--- config.mk ---
export PLATFORM = asap7
export DESIGN_NAME = peak_reader_flat
export DESIGN_NICKNAME = d
export VERILOG_FILES = /design/src/rtl/peak_pkg.sv /design/src/rtl/peak_reader_if.sv /design/src/rtl/valid_edge_sync.sv /design/src/rtl/peak_reader.sv /design/src/flat_wrapper.sv
export SDC_FILE = /design/constraint.sdc
export NUM_CORES = 2
export LEC_CHECK = 0
export ABC_AREA = 1
export BUFFER_PORTS_ARGS = -buffer_cell BUFx2_ASAP7_75t_R
export CORE_AREA = 1.2 1.2 66 40.3
export CORNER = WC
export CTS_BUF_LIST = BUFx8_ASAP7_75t_R
export CTS_CLUSTER_SIZE = 14
export DETAILED_ROUTE_END_ITERATION = 10
export DIE_AREA = 0 0 67.2 41.5
export PLACE_DENSITY = 0.72
export SETUP_SLACK_MARGIN = 10.0
export SLEW_MARGIN = 5
export SYNTH_ARGS = -nofsm -noshare
export SYNTH_HDL_FRONTEND = slang
export SYNTH_SLANG_ARGS = --single-unit
--- constraint.sdc ---
# times in ps, capacitances in fF
create_clock -name CLOCK_50 -period 1698 [get_ports CLOCK_50]
set_input_delay 424.5 -clock CLOCK_50 [delete_from_list [all_inputs] [get_ports CLOCK_50]]
set_output_delay 424.5 -clock CLOCK_50 [all_outputs]
set_load 2 [all_outputs]
--- src/rtl/peak_pkg.sv ---
// peak_pkg: shared definitions for the peak reader.
//   - Frame geometry: peaks per frame and field widths.
//   - Avalon register addresses and STATUS bit positions.
//   - peak_frame_t: one captured frame (time counter + PEAKS freq/amp pairs).
package peak_pkg;

    localparam int PEAKS      = 6;   // peak pairs per frame, at most 14
    localparam int FREQ_WIDTH = 10;  // frequency index width, at most 16
    localparam int AMPL_WIDTH = 16;  // signed amplitude width, at most 16
    localparam int TIME_WIDTH = 32;  // frame counter width, at most 32

    localparam logic [3:0] ADDR_STATUS = 4'd0;
    localparam logic [3:0] ADDR_TIME   = 4'd1;
    localparam logic [3:0] ADDR_PEAK0  = 4'd2;

    localparam int STAT_OVF_BIT   = 31;
    localparam int STAT_EMPTY_BIT = 30;
    localparam int STAT_FULL_BIT  = 29;
    localparam int STAT_COUNT_MSB = 7;

    typedef struct packed {
        logic [TIME_WIDTH-1:0]            counter;
        logic [PEAKS-1:0][FREQ_WIDTH-1:0] freqs;
        logic [PEAKS-1:0][AMPL_WIDTH-1:0] amps;
    } peak_frame_t;

    // Packs one peak into a PEAK_k register word: freq zero-extended in the
    // upper half, amplitude sign-extended in the lower half.
    function automatic logic [31:0] peak_word(logic [FREQ_WIDTH-1:0] freq,
                                              logic [AMPL_WIDTH-1:0] amp);
        return {16'(freq), 16'(signed'(amp))};
    endfunction

endpackage

--- src/rtl/peak_reader_if.sv ---
// peak_reader_if: Avalon-MM slave bus between the HPS bridge and peak_reader.
//   chipselect/read/write/address/writedata : master -> slave
//   readdata : registered read data, valid the cycle after chipselect & read
//   irq      : level interrupt, high while frames are queued
// Handshake: a read or write is a single-cycle command sampled on the rising
// clock edge while chipselect is high; there is no waitrequest, and read data
// always appears exactly one cycle after the sampled read.
interface peak_reader_if;
    logic        chipselect;
    logic        read;
    logic        write;
    logic [3:0]  address;
    logic [31:0] writedata;
    logic [31:0] readdata;
    logic        irq;

    modport master (
        output chipselect, read, write, address, writedata,
        input  readdata, irq
    );

    modport slave (
        input  chipselect, read, write, address, writedata,
        output readdata, irq
    );
endinterface

--- src/rtl/valid_edge_sync.sv ---
// valid_edge_sync: brings the asynchronous valid strobe into the clock domain
// and produces a one-cycle registered pulse per rising edge.
//   clk     : destination clock
//   rst_n   : asynchronous active-low reset
//   async_i : asynchronous level strobe
//   pulse_o : one-cycle pulse, registered, two cycles after the synchronized rise
module valid_edge_sync (
    input  logic clk,
    input  logic rst_n,
    input  logic async_i,
    output logic pulse_o
);

    logic sync1_q;
    logic sync2_q;
    logic sync3_q;
    logic pulse_q;

    always_ff @(posedge clk or negedge rst_n) begin
        if (!rst_n) begin
            sync1_q <= 1'b0;
            sync2_q <= 1'b0;
            sync3_q <= 1'b0;
            pulse_q <= 1'b0;
        end else begin
            sync1_q <= async_i;
            sync2_q <= sync1_q;
            sync3_q <= sync2_q;
            // Only a low-to-high transition of the synchronized level fires,
            // so a held-high strobe yields exactly one pulse.
            pulse_q <= sync2_q & ~sync3_q;
        end
    end

    assign pulse_o = pulse_q;

endmodule

--- src/rtl/peak_reader.sv ---
// peak_reader: captures each frame published by the peak finder into a small
// frame FIFO and lets the HPS drain it over Avalon-MM.
//   CLOCK_50      : system clock
//   reset_n       : asynchronous active-low reset
//   valid_in      : frame strobe from the peaks stage (asynchronous)
//   counter_in    : frame time counter
//   freqs_in      : PEAKS frequency indices
//   amplitudes_in : PEAKS signed amplitudes
//   bus           : Avalon slave (STATUS/TIME/PEAK_k reads, overflow clear
//                   and pop writes) plus irq
module peak_reader
    import peak_pkg::*;
#(
    parameter int DEPTH = 8  // frames, power of two, 2..128
) (
    input  logic                             CLOCK_50,
    input  logic                             reset_n,
    input  logic                             valid_in,
    input  logic [TIME_WIDTH-1:0]            counter_in,
    input  logic [PEAKS-1:0][FREQ_WIDTH-1:0] freqs_in,
    input  logic [PEAKS-1:0][AMPL_WIDTH-1:0] amplitudes_in,
    peak_reader_if.slave                     bus
);

    localparam int PTR_W = $clog2(DEPTH);
    localparam int CNT_W = $clog2(DEPTH + 1);

    peak_frame_t        mem_q [DEPTH];
    peak_frame_t        in_frame;
    peak_frame_t        head;

    logic [PTR_W-1:0]   wr_ptr_q, wr_ptr_d;
    logic [PTR_W-1:0]   rd_ptr_q, rd_ptr_d;
    logic [CNT_W-1:0]   count_q, count_d;
    logic               ovf_q, ovf_d;
    logic [31:0]        readdata_q, readdata_d;
    logic               irq_q, irq_d;

    logic               push;
    logic               push_ok;
    logic               pop_req;
    logic               pop_ok;
    logic               clr_ovf;
    logic               empty;
    logic               full;
    logic               rd_sel;
    logic               wr_sel;

    valid_edge_sync u_sync (
        .clk     (CLOCK_50),
        .rst_n   (reset_n),
        .async_i (valid_in),
        .pulse_o (push)
    );

    assign in_frame.counter = counter_in;
    assign in_frame.freqs   = freqs_in;
    assign in_frame.amps    = amplitudes_in;

    assign head  = mem_q[rd_ptr_q];
    assign empty = (count_q == '0);
    assign full  = (count_q == CNT_W'(DEPTH));

    assign rd_sel  = bus.chipselect & bus.read;
    assign wr_sel  = bus.chipselect & bus.write;
    assign pop_req = wr_sel && (bus.address == ADDR_TIME);
    assign clr_ovf = wr_sel && (bus.address == ADDR_STATUS) && bus.writedata[31];

    // A simultaneous pop frees the slot the push needs, even when full.
    assign pop_ok  = pop_req && !empty;
    assign push_ok = push && (!full || pop_ok);

    always_comb begin
        wr_ptr_d = wr_ptr_q;
        rd_ptr_d = rd_ptr_q;
        count_d  = count_q;
        ovf_d    = ovf_q;

        if (push_ok) wr_ptr_d = wr_ptr_q + PTR_W'(1);
        if (pop_ok)  rd_ptr_d = rd_ptr_q + PTR_W'(1);

        case ({push_ok, pop_ok})
            2'b10:   count_d = count_q + CNT_W'(1);
            2'b01:   count_d = count_q - CNT_W'(1);
            default: count_d = count_q;
        endcase

        // Set has priority over a clear in the same cycle.
        if (clr_ovf)             ovf_d = 1'b0;
        if (push && !push_ok)    ovf_d = 1'b1;
    end

    // Read mux uses the current head, so a read alongside a pop returns the
    // pre-pop frame. readdata holds its value between reads.
    always_comb begin
        readdata_d = readdata_q;
        if (rd_sel) begin
            readdata_d = '0;
            if (bus.address == ADDR_STATUS) begin
                readdata_d[STAT_OVF_BIT]       = ovf_q;
                readdata_d[STAT_EMPTY_BIT]     = empty;
                readdata_d[STAT_FULL_BIT]      = full;
                readdata_d[STAT_COUNT_MSB:0]   = 8'(count_q);
            end else if (!empty) begin
                if (bus.address == ADDR_TIME) begin
                    readdata_d = 32'(head.counter);
                end
                for (int k = 0; k < PEAKS; k++) begin
                    if (bus.address == 4'(int'(ADDR_PEAK0) + k)) begin
                        readdata_d = peak_word(head.freqs[k], head.amps[k]);
                    end
                end
            end
        end
    end

    // irq follows the registered count, so it trails a count change by one cycle.
    assign irq_d = (count_q != '0);

    always_ff @(posedge CLOCK_50 or negedge reset_n) begin
        if (!reset_n) begin
            wr_ptr_q   <= '0;
            rd_ptr_q   <= '0;
            count_q    <= '0;
            ovf_q      <= 1'b0;
            readdata_q <= '0;
            irq_q      <= 1'b0;
        end else begin
            wr_ptr_q   <= wr_ptr_d;
            rd_ptr_q   <= rd_ptr_d;
            count_q    <= count_d;
            ovf_q      <= ovf_d;
            readdata_q <= readdata_d;
            irq_q      <= irq_d;
        end
    end

    // Frame storage carries no reset; validity is tracked by count_q alone.
    always_ff @(posedge CLOCK_50) begin
        if (push_ok) mem_q[wr_ptr_q] <= in_frame;
    end

    assign bus.readdata = readdata_q;
    assign bus.irq      = irq_q;

endmodule

--- src/flat_wrapper.sv ---
// flat-port wrapper written by rule: the top's interface ports become plain ports
module peak_reader_flat import peak_pkg::*;
#(
    parameter int DEPTH = 8                                 
)
  (CLOCK_50, reset_n, valid_in, counter_in, freqs_in, amplitudes_in, bus_chipselect, bus_read, bus_write, bus_address, bus_writedata, bus_readdata, bus_irq);
  peak_reader_if bus_i ();
  input  logic CLOCK_50;
  input  logic reset_n;
  input  logic valid_in;
  input  logic [TIME_WIDTH-1:0] counter_in;
  input  logic [PEAKS-1:0][FREQ_WIDTH-1:0] freqs_in;
  input  logic [PEAKS-1:0][AMPL_WIDTH-1:0] amplitudes_in;
  input wire logic [$bits(bus_i.chipselect)-1:0] bus_chipselect;
  input wire logic [$bits(bus_i.read)-1:0] bus_read;
  input wire logic [$bits(bus_i.write)-1:0] bus_write;
  input wire logic [$bits(bus_i.address)-1:0] bus_address;
  input wire logic [$bits(bus_i.writedata)-1:0] bus_writedata;
  output wire logic [$bits(bus_i.readdata)-1:0] bus_readdata;
  output wire logic [$bits(bus_i.irq)-1:0] bus_irq;
  assign bus_i.chipselect = bus_chipselect;
  assign bus_i.read = bus_read;
  assign bus_i.write = bus_write;
  assign bus_i.address = bus_address;
  assign bus_i.writedata = bus_writedata;
  assign bus_readdata = bus_i.readdata;
  assign bus_irq = bus_i.irq;
  peak_reader #(.DEPTH(DEPTH)) u_core (.CLOCK_50(CLOCK_50), .reset_n(reset_n), .valid_in(valid_in), .counter_in(counter_in), .freqs_in(freqs_in), .amplitudes_in(amplitudes_in), .bus(bus_i));
endmodule
==> impl_metrics.csv <==
group,metric,value,unit
outcome,status,"finished, violations left",
outcome,violations,"slew limit",
timing,timing.setup.tns,0,ps
worst_setup_path,worstPathMaxFanout,42,
timing,rsz0062_at_grt,"no",
global_routing,grt_max_degree,75,
worst_setup_path,max_stage_delay,149,ps
die,ioPinCount,263,
clocking,cts_resized,0,
synthesis,synth_top_area_share,36.4,%
worst_setup_path,r2r_slack,607,ps
timing,tightestPinTransition,320,ps
synthesis,synth_xor_area_share,0.0799,%
global_routing,grt_pass1_wl,44.9,mm
timing,max_freq,917,MHz
place,port_buffers,231,
clocking,cts_setup_buffers,0,
die,initial_core_util,47.8,%
synthesis,synth_area_per_cell,0.126,um2
worst_setup_path,end_kind,"flop",
clocking,cts-root-buf,"BUFx8",
clocking,cts_tree,"done",
worst_setup_path,path_cells,"BUFx3 > INVx4 > BUFx5 > BUFx5 > BUFx3 > AO21x1 > NOR2x1 > OAI21x1 > AOI21x1 > NOR2x1 > NAND2x1 > OAI21x1 > NAND2x1",
place,placed_area,0.00120,mm2
flow_run,drv_cap,0,
clocking,clk_pin_slew,23,ps
detailed_routing,vias,83900,
clocking,cts.path.max_buffers,4,
place,gp_congestion,0.571,
timing,fin_crit_sh,64.2,%
detailed_routing,antenna_left,0,
synthesis,yosys_warnings,1,
timing,clock_skew,16.7,ps
timing,finalCriticalPeriod,1091,ps
worst_setup_path,worst_setup_path_start_kind,"flop",
clocking,cts_buffers,183,
global_routing,grt_pass1_vias,74100,
detailed_routing,first_pass_iters,4,
pwr,leakage,13400,nW
synthesis,synth.top_cells.by_area,"DFFHQNx1, OAI21x1, NAND2x1",
die,rows,144,
detailed_routing,drt-total-wl,30.7,mm
finish,antenna_cells,0,
finish,design_area,0.00124,mm2
pwr,worst_ir_drop_vdd,1.95,mV
timing,setup_viol,0,
clocking,cts-htree-levels,4,
detailed_routing,wl_per_cell,3.06,um
timing,slew-limit-headroom,-0.126,%
synthesis,ys_seq_area_share,37.9,%
finish,fin_nets,9680,
timing,hold_viol,0,
detailed_routing,drt-vias-per-instance,8.38,
die,die_h,41.5,um
min_path,hp-class,"reg2reg",
worst_setup_path,cp.arrival,1239,ps
synthesis,synthAdderAreaFrac,0.0339,%
clocking,cts.sink_count,1552,
synthesis,synth_area,0.00120,mm2
clocking,clk_latency,182,ps
clocking,hold_buffers,0,
die,die_area,0.00279,mm2
timing,whs,68.8,ps
synthesis,synth-compound-area-share,38.7,%
synthesis,yosys.area_share.simple,12.9,%
global_routing,grt_usage,13.0,%
synthesis,ys_types,33,
synthesis,ys_ff_latch,1552,
place,hpwl,19.8,mm
worst_setup_path,worstSetupPathType,"reg2reg",
global_routing,overflow,0,
pwr,powerDensity,3780,mW/mm2
worst_setup_path,critPathSlowestCell,"DFFASRHQNx1",
die,die_x,67.2,um
pwr,power,0.00468,W
worst_setup_path,cp.required,1846,ps
finish,layout-drive-gt1-share,9.87,%
synthesis,netlist_instances,9534,
finish,area_growth,2.93,%
synthesis,synth_comb_area_leader,"compound AO/OA/AOI/OAI gates",
synthesis,yosys.area.top_type,"DFFHQNx1",
detailed_routing,dr.first_iter.drc_count,1266,
timing,drv_slew,4,
detailed_routing,drc,0,
die,core_area,0.00252,mm2
==> final timing paths <==
kind / from / endpoint / cells past startpoint
setup / recovery: u_core.rd_ptr_q[1] / u_core.bus.readdata[1] / 13
hold / removal: u_core.u_sync.sync1_q / u_core.u_sync.sync2_q / 1
setup reg to reg: u_core.rd_ptr_q[1] / u_core.bus.readdata[1] / 13
hold reg to reg: u_core.u_sync.sync1_q / u_core.u_sync.sync2_q / 1
max in group asynchronous: reset_n / u_core.bus.readdata[13] / 2
min in group asynchronous: reset_n / u_core.bus.readdata[15] / 1
==> critical path, delay by kind of cell, from the launching register on <==
family                 cells  cell delay (ps)
and+or+nand+nor            4              171
DFF                        1              149
AOI/OAI and AO/OA          4              130
buffers and inverters      5              528
==> flip-flops by register name, summed over array words and instances, names as in the netlist <==
signal / count
u_core.wr_ptr_q: 3
u_core.u_sync.pulse_o: 1
u_core.mem_q: 1504
u_core.bus.readdata: 32
u_core.rd_ptr_q: 3
u_core.ovf_q: 1
u_core.u_sync.sync2_q: 1
u_core.u_sync.sync3_q: 1
u_core.bus.irq: 1
u_core.count_q: 4
u_core.u_sync.sync1_q: 1
==> where the power goes <==
part           leakage [nW]  internal, W  switching, W
sequential             4540      0.00165      0.000227
clock                   762     0.000349      0.000307
combinational          8140     0.000729       0.00140
total                 13400      0.00273       0.00194
==> layout by cell type (no fill, tap or decap), types with 12 or more instances in the layout <==
master,instances
BUFx2,276
BUFx6f,30
AND3x1,12
NOR3x1,23
OR2x2,30
AOI21x1,379
TIEHIx1,48
NOR2x1,616
AOI22x1,19
NAND2x1,876
AND2x2,112
BUFx5,78
AOI211x1,76
DFFHQNx1,1504
OAI21x1,3151
BUFx3,44
INVx2,14
OA21x2,108
DFFASRHQNx1,48
BUFx8,219
INVx1,1543
AO21x1,287
NAND3x1,27
==> through the flow <==
stage | worst slack (ps) | util (%) | instances
after global routing | 594 | 49.2 | 10000
after global placement | 523 | 47.5 | 9697
final | 607 | 49.2 | 10000
after CTS | 649 | 49.2 | 10000
after detailed placement | 509 | 47.5 | 9697
after floorplan | 780 | - | 9581
==> Yosys cell counts <==
cell and instances:
AND2x2 112, AND3x1 12, AO21x1 287, AO221x1 4
AOI211x1 76, AOI21x1 379, AOI22x1 19, BUFx2 622
BUFx3 17, BUFx4 12, BUFx4f 53, BUFx5 11
BUFx6f 31, DFFASRHQNx1 48, DFFHQNx1 1504, FAx1 2
INVx1 1471, INVx2 1, NAND2x1 876, NAND2x2 9
NAND3x1 29, NAND3x2 1, NOR2x1 616, NOR2x2 5
NOR3x1 23, OA211x2 3, OA21x2 108, OAI21x1 3151
OAI22x1 9, OR2x2 30, OR3x1 6, TIEHIx1 1
XOR2x2 6
==> cell type report <==
class | count | area, um2
Multi-Input combinational cell | 5763 | 623
Fill cell | 12100 | 1280
Clock buffer | 219 | 38.3
Timing Repair Buffer | 428 | 37.4
Tap cell | 434 | 12.7
Inverter | 1472 | 64.7
Clock inverter | 93 | 4.33
Sequential cell | 1552 | 457
Tie cell | 48 | 2.10
==> cells by family after synthesis <==
group | count (synthesis)
buffers and inverters | 2218
flip-flops | 1552
adder cells (fa/ha/maj) | 2
AO/OA/AOI/OAI | 4036
AND/OR/NAND/NOR | 1719
XOR/XNOR | 6
other | 1
==> metal layers <==
layer | vias to the layer above | routed length (um) | GRT usage, % | part of all wire (%)
M3 | 5670 | 13900 | 24.7 | 45
M1 | 30500 | - | - | -
M4 | 638 | 4540 | 4.77 | 15
M6 | 2 | 2 | 0 | 0.0065
M5 | 6 | 1160 | 3.01 | 3.8
M7 | - | 1 | 0 | 0.0033
M2 | 47100 | 11100 | 31.2 | 36
Note: power is estimated with default switching activity, not from simulation.
